## src/rtl/frogger_pkg.sv

```systemverilog
// Shared types and helpers for the frogger game-state logic.
package frogger_pkg;

  typedef enum logic [2:0] {ALIVE, DYING, SCORED, WON, LOST} state_t;

  localparam int NUM_SLOTS_DEF      = 5;
  localparam int LIVES_DEF          = 3;
  localparam int RESPAWN_FRAMES_DEF = 60;

  // Bits needed to hold 0..maxval, never less than one.
  function automatic int cnt_w(input int maxval);
    int w;
    w = $clog2(maxval + 1);
    return (w < 1) ? 1 : w;
  endfunction

endpackage

```

## src/rtl/frame_counter.sv

```systemverilog
// Counts frame ticks while enabled; done fires on the tick that reaches TERM,
// and the count wraps to zero on that same edge.
module frame_counter
  import frogger_pkg::*;
#(
  parameter int TERM = RESPAWN_FRAMES_DEF,
  parameter int W    = cnt_w(TERM)
) (
  input  logic         clk,
  input  logic         rst,
  input  logic         clr,
  input  logic         en,
  input  logic         tick,
  output logic [W-1:0] count,
  output logic         done
);

  assign done = en & tick & (count == W'(TERM - 1));

  always_ff @(posedge clk) begin
    if (rst || clr)      count <= '0;
    else if (en && tick) count <= done ? '0 : count + 1'b1;
  end

endmodule

```

## src/rtl/frog_collision_fsm.sv

```systemverilog
// Frog collision and game-state controller: pixel collision detect, lives,
// pond slots, death/respawn sequencing. Optional life timer: FROG_TIMER_EN.
module frog_collision_fsm
  import frogger_pkg::*;
#(
  parameter int NUM_HAZ        = 115,
  parameter int NUM_SLOTS      = NUM_SLOTS_DEF,
  parameter int LIVES          = LIVES_DEF,
  parameter int RESPAWN_FRAMES = RESPAWN_FRAMES_DEF,
  parameter int TIME_FRAMES    = 1800
) (
  input  logic                        clk,
  input  logic                        rst,
  input  logic                        frame_tick,
  input  logic                        frog,
  input  logic                        border,
  input  logic [NUM_HAZ-1:0]          traffic,
  input  logic [NUM_SLOTS-1:0]        end_zone,
  output logic                        win,
  output logic                        game_over,
  output logic                        hit,
  output logic                        score_pulse,
  output logic                        respawn,
  output logic [cnt_w(LIVES)-1:0]     lives,
  output logic [NUM_SLOTS-1:0]        slots_filled
`ifdef FROG_TIMER_EN
  ,
  output logic [cnt_w(TIME_FRAMES)-1:0] time_left
`endif
);

  localparam int LW = cnt_w(LIVES);

  state_t               state, state_n;
  logic [LW-1:0]        lives_n;
  logic [NUM_SLOTS-1:0] slots_n, open_vec, low_slot;
  logic                 hit_n, score_n, resp_n;
  logic                 squish, open_hit, dup_hit, death;
  logic                 dly_en, dly_done;
  logic [cnt_w(RESPAWN_FRAMES)-1:0] unused_dly_cnt;

  assign squish   = frog & (border | (|traffic));
  assign open_vec = end_zone & ~slots_filled;
  // Isolate the lowest set bit: only one slot is claimed per landing.
  assign low_slot = open_vec & (~open_vec + NUM_SLOTS'(1));
  assign open_hit = frog & (|open_vec);
  assign dup_hit  = frog & (|(end_zone & slots_filled));
  assign dly_en   = (state == DYING) || (state == SCORED);

  frame_counter #(.TERM(RESPAWN_FRAMES)) u_dly (
    .clk   (clk),
    .rst   (rst),
    .clr   (!dly_en),
    .en    (dly_en),
    .tick  (frame_tick),
    .count (unused_dly_cnt),
    .done  (dly_done)
  );

`ifdef FROG_TIMER_EN
  localparam int TW = cnt_w(TIME_FRAMES);
  logic          alive, timeout;
  logic [TW-1:0] tmr_cnt;

  assign alive = (state == ALIVE);

  // Held clear outside ALIVE, so each life starts from a fresh budget.
  frame_counter #(.TERM(TIME_FRAMES)) u_tmr (
    .clk   (clk),
    .rst   (rst),
    .clr   (!alive),
    .en    (alive),
    .tick  (frame_tick),
    .count (tmr_cnt),
    .done  (timeout)
  );

  assign time_left = TW'(TIME_FRAMES) - tmr_cnt;
  assign death     = squish | dup_hit | timeout;
`else
  localparam int unused_time_frames = TIME_FRAMES;
  assign death = squish | dup_hit;
`endif

  always_ff @(posedge clk) begin
    if (rst) begin
      state        <= ALIVE;
      lives        <= LW'(LIVES);
      slots_filled <= '0;
      hit          <= 1'b0;
      score_pulse  <= 1'b0;
      respawn      <= 1'b0;
      win          <= 1'b0;
      game_over    <= 1'b0;
    end else begin
      state        <= state_n;
      lives        <= lives_n;
      slots_filled <= slots_n;
      hit          <= hit_n;
      score_pulse  <= score_n;
      respawn      <= resp_n;
      win          <= (state_n == WON);
      game_over    <= (state_n == LOST);
    end
  end

  always_comb begin
    state_n = state;
    case (state)
      ALIVE: begin
        if (open_hit)   state_n = (&(slots_filled | low_slot)) ? WON : SCORED;
        else if (death) state_n = (lives == LW'(1)) ? LOST : DYING;
      end
      DYING, SCORED: if (dly_done) state_n = ALIVE;
      default:       state_n = state;
    endcase
  end

  always_comb begin
    lives_n = lives;
    slots_n = slots_filled;
    hit_n   = 1'b0;
    score_n = 1'b0;
    resp_n  = 1'b0;
    case (state)
      ALIVE: begin
        if (open_hit) begin
          slots_n = slots_filled | low_slot;
          score_n = 1'b1;
        end else if (death) begin
          hit_n   = 1'b1;
          lives_n = lives - LW'(1);
        end
      end
      DYING, SCORED: resp_n = dly_done;
      LOST:          lives_n = '0;
      default:       ;
    endcase
  end

endmodule
```

## config.mk

```make
export PLATFORM = asap7
export DESIGN_NAME = frog_collision_fsm
export DESIGN_NICKNAME = d
export VERILOG_FILES = /design/src/rtl/frogger_pkg.sv /design/src/rtl/frame_counter.sv /design/src/rtl/frog_collision_fsm.sv
export SDC_FILE = /design/constraint.sdc
export NUM_CORES = 1
export LEC_CHECK = 0
export ABC_AREA = 1
export ABC_CLOCK_PERIOD_IN_PS = 410
export BUFFER_PORTS_ARGS = -buffer_cell BUFx2_ASAP7_75t_R
export CELL_PAD_IN_SITES_DETAIL_PLACEMENT = 0
export CELL_PAD_IN_SITES_GLOBAL_PLACEMENT = 1
export CORE_MARGIN = 1
export CORE_UTILIZATION = 32
export CORNER = TC
export DETAILED_ROUTE_END_ITERATION = 12
export GPL_TIMING_DRIVEN = 0
export PLACE_DENSITY = 0.91
export SETUP_SLACK_MARGIN = 2.0
export SYNTH_ARGS = -nofsm -noshare
export SYNTH_HDL_FRONTEND = slang
export SYNTH_HIERARCHICAL = 1
export SYNTH_MINIMUM_KEEP_SIZE = 0
export SYNTH_SLANG_ARGS = --single-unit
```

## constraint.sdc

```tcl
# times in ps, capacitances in fF
create_clock -name clk -period 410 [get_ports clk]
set_input_delay 82 -clock clk [delete_from_list [all_inputs] [get_ports clk]]
set_output_delay 82 -clock clk [all_outputs]
set_load 0.5 [all_outputs]
```

======== Yosys cells after proc, flatten, opt, wreduce, memory -nomap -nowiden ========
Cells that the tools add are included.
W data, S select, Z words.
word-level totals
  register bits after elaboration ......... 21
  input port bits ......................... 125
  output and inout port bits .............. 12
  logic and storage cells ................. 64
cells by class
  $add $sub $neg .......................... 3
  equal/unequal tests ..................... 9
  muxes and demuxes ....................... 12
  bitwise gates (word level) .............. 15
  reduce and logical (&&, ||, !) cells .... 16
operators with widths
  cell                   number
  $reduce_or A115 Y1     1
  $and A5 B5 Y5          3
  $mux W3                4
  $not A5 Y5             2
  $reduce_or A5 Y1       2
  $add A6 B1 Y6 const B  1
  $eq A3 B2 Y1 const B   2
  $eq A3 B3 Y1 const B   2
  $eq A6 B6 Y1 const B   1
  $mux W6                1
  $pmux W3 S2            1
  $reduce_or A2 Y1       3
  $add A5 B1 Y5 const B  1
  $and A1 B1 Y1          5
  $or A5 B5 Y5           1
  $reduce_and A5 Y1      1
  $mux W2                2
  $ne A2 B2 Y1 const B   2
  $pmux W2 S2            1
  $eq A3 B1 Y1 const B   1
  $logic_not A3 Y1       1
  $mux W1                3
  $reduce_and A3 Y1      1
  $reduce_or A3 Y1       1
  9 further kinds        12

======== Depth between registers and ports, before layout ========
  word-level depth ........................ 11
  gate-level depth with buffers ........... 15
  mapped depth without buffers ............ 15

======== By module ========
Netlist, hierarchy kept.
modules (own cells, without submodules)
  module              times used  cells an instance  area each (um2)  seq. area each (um2)
  frog_collision_fsm  1           225                22.774           4.374
  frame_counter       1           45                 5.817            1.750

======== Worst setup path before layout ========
OpenSTA, ideal clock, no wires.
  path type ............................... flip-flop to flip-flop
  from .................................... register state[0]
  to ...................................... register win
  library setup time ...................... 20.3 ps
  arrival time ............................ 309.6 ps
  data required time ...................... 389.7 ps
  slack ................................... 80.1 ps
  stages on the path, launching flop included .. 16
  path buffers ............................ 0
  period minus slack after synthesis ...... 329.9 ps
  cell sequence ........................... DFFHQNx1 > INVx1 > AO21x1 > NOR2x1 > AND2x4 > AND2x2 > NAND2x2 > INVx1 > OA21x2 > INVx1 > NAND2x1 > INVx1 > AOI21x1 > OAI21x1 > NAND2x1 > NOR2x2
between the ends
  longest elaborated chain between the ends .. 7
  elaborated cells between the ends (all ways) .. 12
  classes of those cells .................. 3 x eq/ne; 4 x mux; 2 x bitwise; 3 x reduce/logical
ends and longest elaborated chain
  item                                                 line                       source
  start: declaration                                   frog_collision_fsm.sv:34   state_t state, state_n;
  start signal: assignment                             frog_collision_fsm.sv:96   state <= state_n;
  $eq A3 B1 Y1 / $eq A3 B2 Y1 (equally long branches)  frog_collision_fsm.sv:48   assign dly_en = (state == DYING) || (state == SCORED);
  $logic_or A1 B1 Y1 *                                 frog_collision_fsm.sv:48
  via dly_en                                           frog_collision_fsm.sv:39   logic dly_en, dly_done;
  $and A1 B1 Y1 * (2 in a row)                         frame_counter.sv:18        assign done = en & tick & (count == W'(TERM - 1));
  via dly_done                                         frog_collision_fsm.sv:39
  $mux W3 *                                            frog_collision_fsm.sv:114  DYING, SCORED: if (dly_done) state_n = ALIVE;
  $pmux W3 S2 *                                        frog_collision_fsm.sv:109  case (state)
  $eq A3 B2 Y1 *                                       frog_collision_fsm.sv:102  win <= (state_n == WON);
  end signal: assignment                               frog_collision_fsm.sv:102
  end: declaration                                     frog_collision_fsm.sv:19   output logic win,
The timed path passes the listed nets; every way through them passes the cells marked *.
A chain may end at the register's enable or synchronous reset.

======== Worst setup path in the final report ========
Same ends and word-level chain as after synthesis.

==> flow_metrics.env <==
export IMPL_status="completed"
export IMPL_dpl_cell_count=474
export IMPL_post_cts_setup_buffers=0
export IMPL_swShare_pct=31.3
export IMPL_power_frac_seq_pct=39.6
export IMPL_wirelength_um=624
export IMPL_critPathLaunch="state[0]$_SDFF_PP0_"
export IMPL_synthCells=270
export IMPL_avgRoutedWirePerCell_um=1.31
export IMPL_first_global_vias=2638
export IMPL_num_vias=2446
export IMPL_cts_sinks=21
export IMPL_rows=34
export IMPL_cts_buffer_depth=2
export IMPL_coreArea_um2=86.3
export IMPL_min_period_ps=349
export IMPL_max_cap_viol_count=0
export IMPL_io_buffer_count=136
export IMPL_grt_use_total_pct=5.92
export IMPL_avgSynthCellArea_um2=0.106
export IMPL_p_per_area_nw_per_um2=4090
export IMPL_fin_crit_sh_pct=85.1
export IMPL_die_width_um=11.5
export IMPL_syn_nets=395
export IMPL_areaGrowthSynthToFinish_pct=43.1
export IMPL_p_leak_uw=0.0324
export IMPL_cts_resized=0
export IMPL_die_h_um=11.5
export IMPL_hold_ws_ps=59.6
export IMPL_vdd_ir_drop_max_mv=1.80
export IMPL_finalInstanceArea_um2=40.9
export IMPL_critPathMaxFanout=5
export IMPL_clk_pin_slew_ps=36
export IMPL_post_dp_hpwl_um=601
export IMPL_clk_latency_ps=49
export IMPL_finalNetCount=536
export IMPL_setup_violations=0
export IMPL_crit_top_cell="INVx1"
export IMPL_routed_wl_m3_um=256
export IMPL_ioPinCount=137
export IMPL_cts_tree="done"
export IMPL_r2r_start="state[0]$_SDFF_PP0_"
export IMPL_seq_area_frac_synth_pct=21.4
export IMPL_hold_class="primary input to flop"
export IMPL_fin_cells=478
export IMPL_p_comb_share_pct=38.0
export IMPL_fmax_ghz=2.87
export IMPL_place_gp_congestion=0.544
export IMPL_dr_pass1_iters=2
export IMPL_skew_ps=4.59
export IMPL_slew_violations=0
export IMPL_drt_initial_drc_count=21
export IMPL_yosysWarnings=33
export IMPL_start_util_pct=33.1
export IMPL_worst_setup_path_end_kind="flop"
export IMPL_num_antenna_cells=0
export IMPL_netSwitchingPower_uw=52.4
export IMPL_path_cells="INVx1 -> AO21x1 -> NOR2x1 -> AND2x4 -> AND2x2 -> NAND2x2 -> INVx1 -> OA21x2 -> INVx1 -> NAND2x1 -> INVx1 -> AOI21x1 -> OAI21x1 -> NAND2x1 -> NOR2x2"
export IMPL_crit_slowest_cell="DFFHQNx1"
export IMPL_dr_wl_m4_um=118
export IMPL_via_per_inst=5.12
export IMPL_synth_seq_cells=21
export IMPL_grt_max_degree=13
export IMPL_drc=0
export IMPL_min_from="rst"
export IMPL_maxSlewHeadroom_pct=74.5
export IMPL_die_area_um2=131
export IMPL_p_int_uw=115
export IMPL_setup_tns_ps=0
export IMPL_cp_required_ps=448
export IMPL_syn_area_um2=28.6
export IMPL_cp_arrival_ps=387
export IMPL_grt_ovfl_total=0
export IMPL_cts_inserted_buffers=3
export IMPL_tightest_slew_ps=81.7
export IMPL_hold_viol=0
export IMPL_cp_start_kind="flop"
export IMPL_place_area_um2=40.5
export IMPL_crit_type="flop to flop"
export IMPL_ant_nets=0
export IMPL_crit_path_max_incr_delay_ps=69
export IMPL_grt_setup_unrepaired="false"
export IMPL_htree_levels=1
export IMPL_power_share_clock_pct=22.4
export IMPL_grt_pass1_wl_um=1050
export IMPL_drive_above_1_share_pct=44.6
export IMPL_drt_m2_wl_um=198
export IMPL_ctsHoldBuffers=0
export IMPL_cts_root_buffer="BUFx2"
export IMPL_synthDistinctLibCells=25
## final cells by class
cell class,count,area [um2]
Fill cell,473,45.3
Sequential cell,21,6.12
Clock buffer,4,0.423
Multi-Input combinational cell,211,20.6
Inverter,38,1.87
Tap cell,68,1.98
Timing Repair Buffer,136,9.91
## final timing paths
| path | end | slack (ps) | depth (start not counted) |
|---|---|---|---|
| worst max-delay path | win$_SDFF_PP0_ | 61 | 15 |
| worst min-delay path | lives[0]$_SDFFE_PP1P_ | 60 | 2 |
| worst max register to register | win$_SDFF_PP0_ | 61 | 15 |
| worst min register to register | u_dly/count[5]$_SDFFE_PP0P_ | 67 | 2 |
## routing by layer
| metal | vias up | part of all wire (%) | track usage [%] |
|---|---|---|---|
| M5 | 2 | 8.2 | 2.77 |
| M1 | 1100 | - | - |
| M4 | 56 | 19 | 5.80 |
| M6 | 0 | 0 | 0 |
| M2 | 1108 | 32 | 9.83 |
| M7 | - | 0 | 0 |
| M3 | 180 | 41 | 11.0 |
## cells by family after synthesis
kind of cell    Yosys count  share of synthesized area [%]
simple gates            183                           61.0
buf+inv                  38                           6.53
compound gates           26                           9.89
flops                    21                           21.4
xor+xnor                  2                           1.17
## critical path: cells and delay by family, from the launching register on
kind	cells	cell delay, ps
AND/OR/NAND/NOR	7	132
AO/OA/AOI/OAI	4	78
flip-flops	1	69
buffers and inverters	4	58
## synth_stat cells
cell type | number | share of area, %
NOR2x1 | 89 | 27
NAND2x1 | 52 | 16
INVx1 | 32 | 4.9
DFFHQNx1 | 21 | 21
AND2x2 | 9 | 2.8
OAI21x1 | 9 | 3.7
NOR2x2 | 7 | 3.6
AND3x1 | 6 | 1.8
NAND2x2 | 6 | 3.1
NOR3x1 | 6 | 3.4
INVx3 | 5 | 1.3
OA211x2 | 5 | 2.0
AO21x1 | 4 | 1.2
OA21x2 | 4 | 1.4
AND2x4 | 2 | 1.0
AO21x2 | 2 | 0.71
AOI21x1 | 2 | 0.82
OR4x1 | 2 | 0.71
AND4x1 | 1 | 0.36
INVx5 | 1 | 0.36
NAND3x1 | 1 | 0.56
OR2x2 | 1 | 0.31
OR3x1 | 1 | 0.31
XOR2x1 | 1 | 0.61
XOR2x2 | 1 | 0.56
## registers in the layout (all words and copies together) (netlist names)
name,cells
u_dly/count,6
slots_filled,5
state,3
lives,2
game_over,1
hit,1
respawn,1
score_pulse,1
win,1
## per-stage QoR
stage	power [uW]	setup WS [ps]	util, %
after floorplan	104	80.1	-
after global placement	132	64.4	46.9
after detailed placement	133	62.8	46.9
after CTS	169	61.5	47.4
after global routing	173	43.8	47.4
final	167	61.1	47.4
## power groups by stage
stage / clock (uW) / combinational, uW / sequential, uW
3_5_place_dp: 0 / 63.9 / 69.0
2_1_floorplan: 0 / 35.6 / 68.8
4_1_cts: 38.3 / 64.0 / 66.3
5_1_grt: 40.1 / 66.8 / 66.4
6_report: 37.5 / 63.5 / 66.3
3_3_place_gp: 0 / 63.2 / 69.0
## layout by cell type, fill, tap and decap left out, types with 4 or more instances in the layout
| cell type | n |
|---|---|
| AO21x1 | 4 |
| BUFx2 | 139 |
| NAND2x1 | 52 |
| AND2x2 | 9 |
| NAND2x2 | 6 |
| AND3x1 | 6 |
| OA211x2 | 5 |
| NOR2x2 | 7 |
| NOR3x1 | 6 |
| OAI21x1 | 9 |
| INVx1 | 32 |
| INVx3 | 5 |
| OA21x2 | 4 |
| NOR2x1 | 89 |
| DFFHQNx1 | 21 |
(Power assumes the default switching activity.)
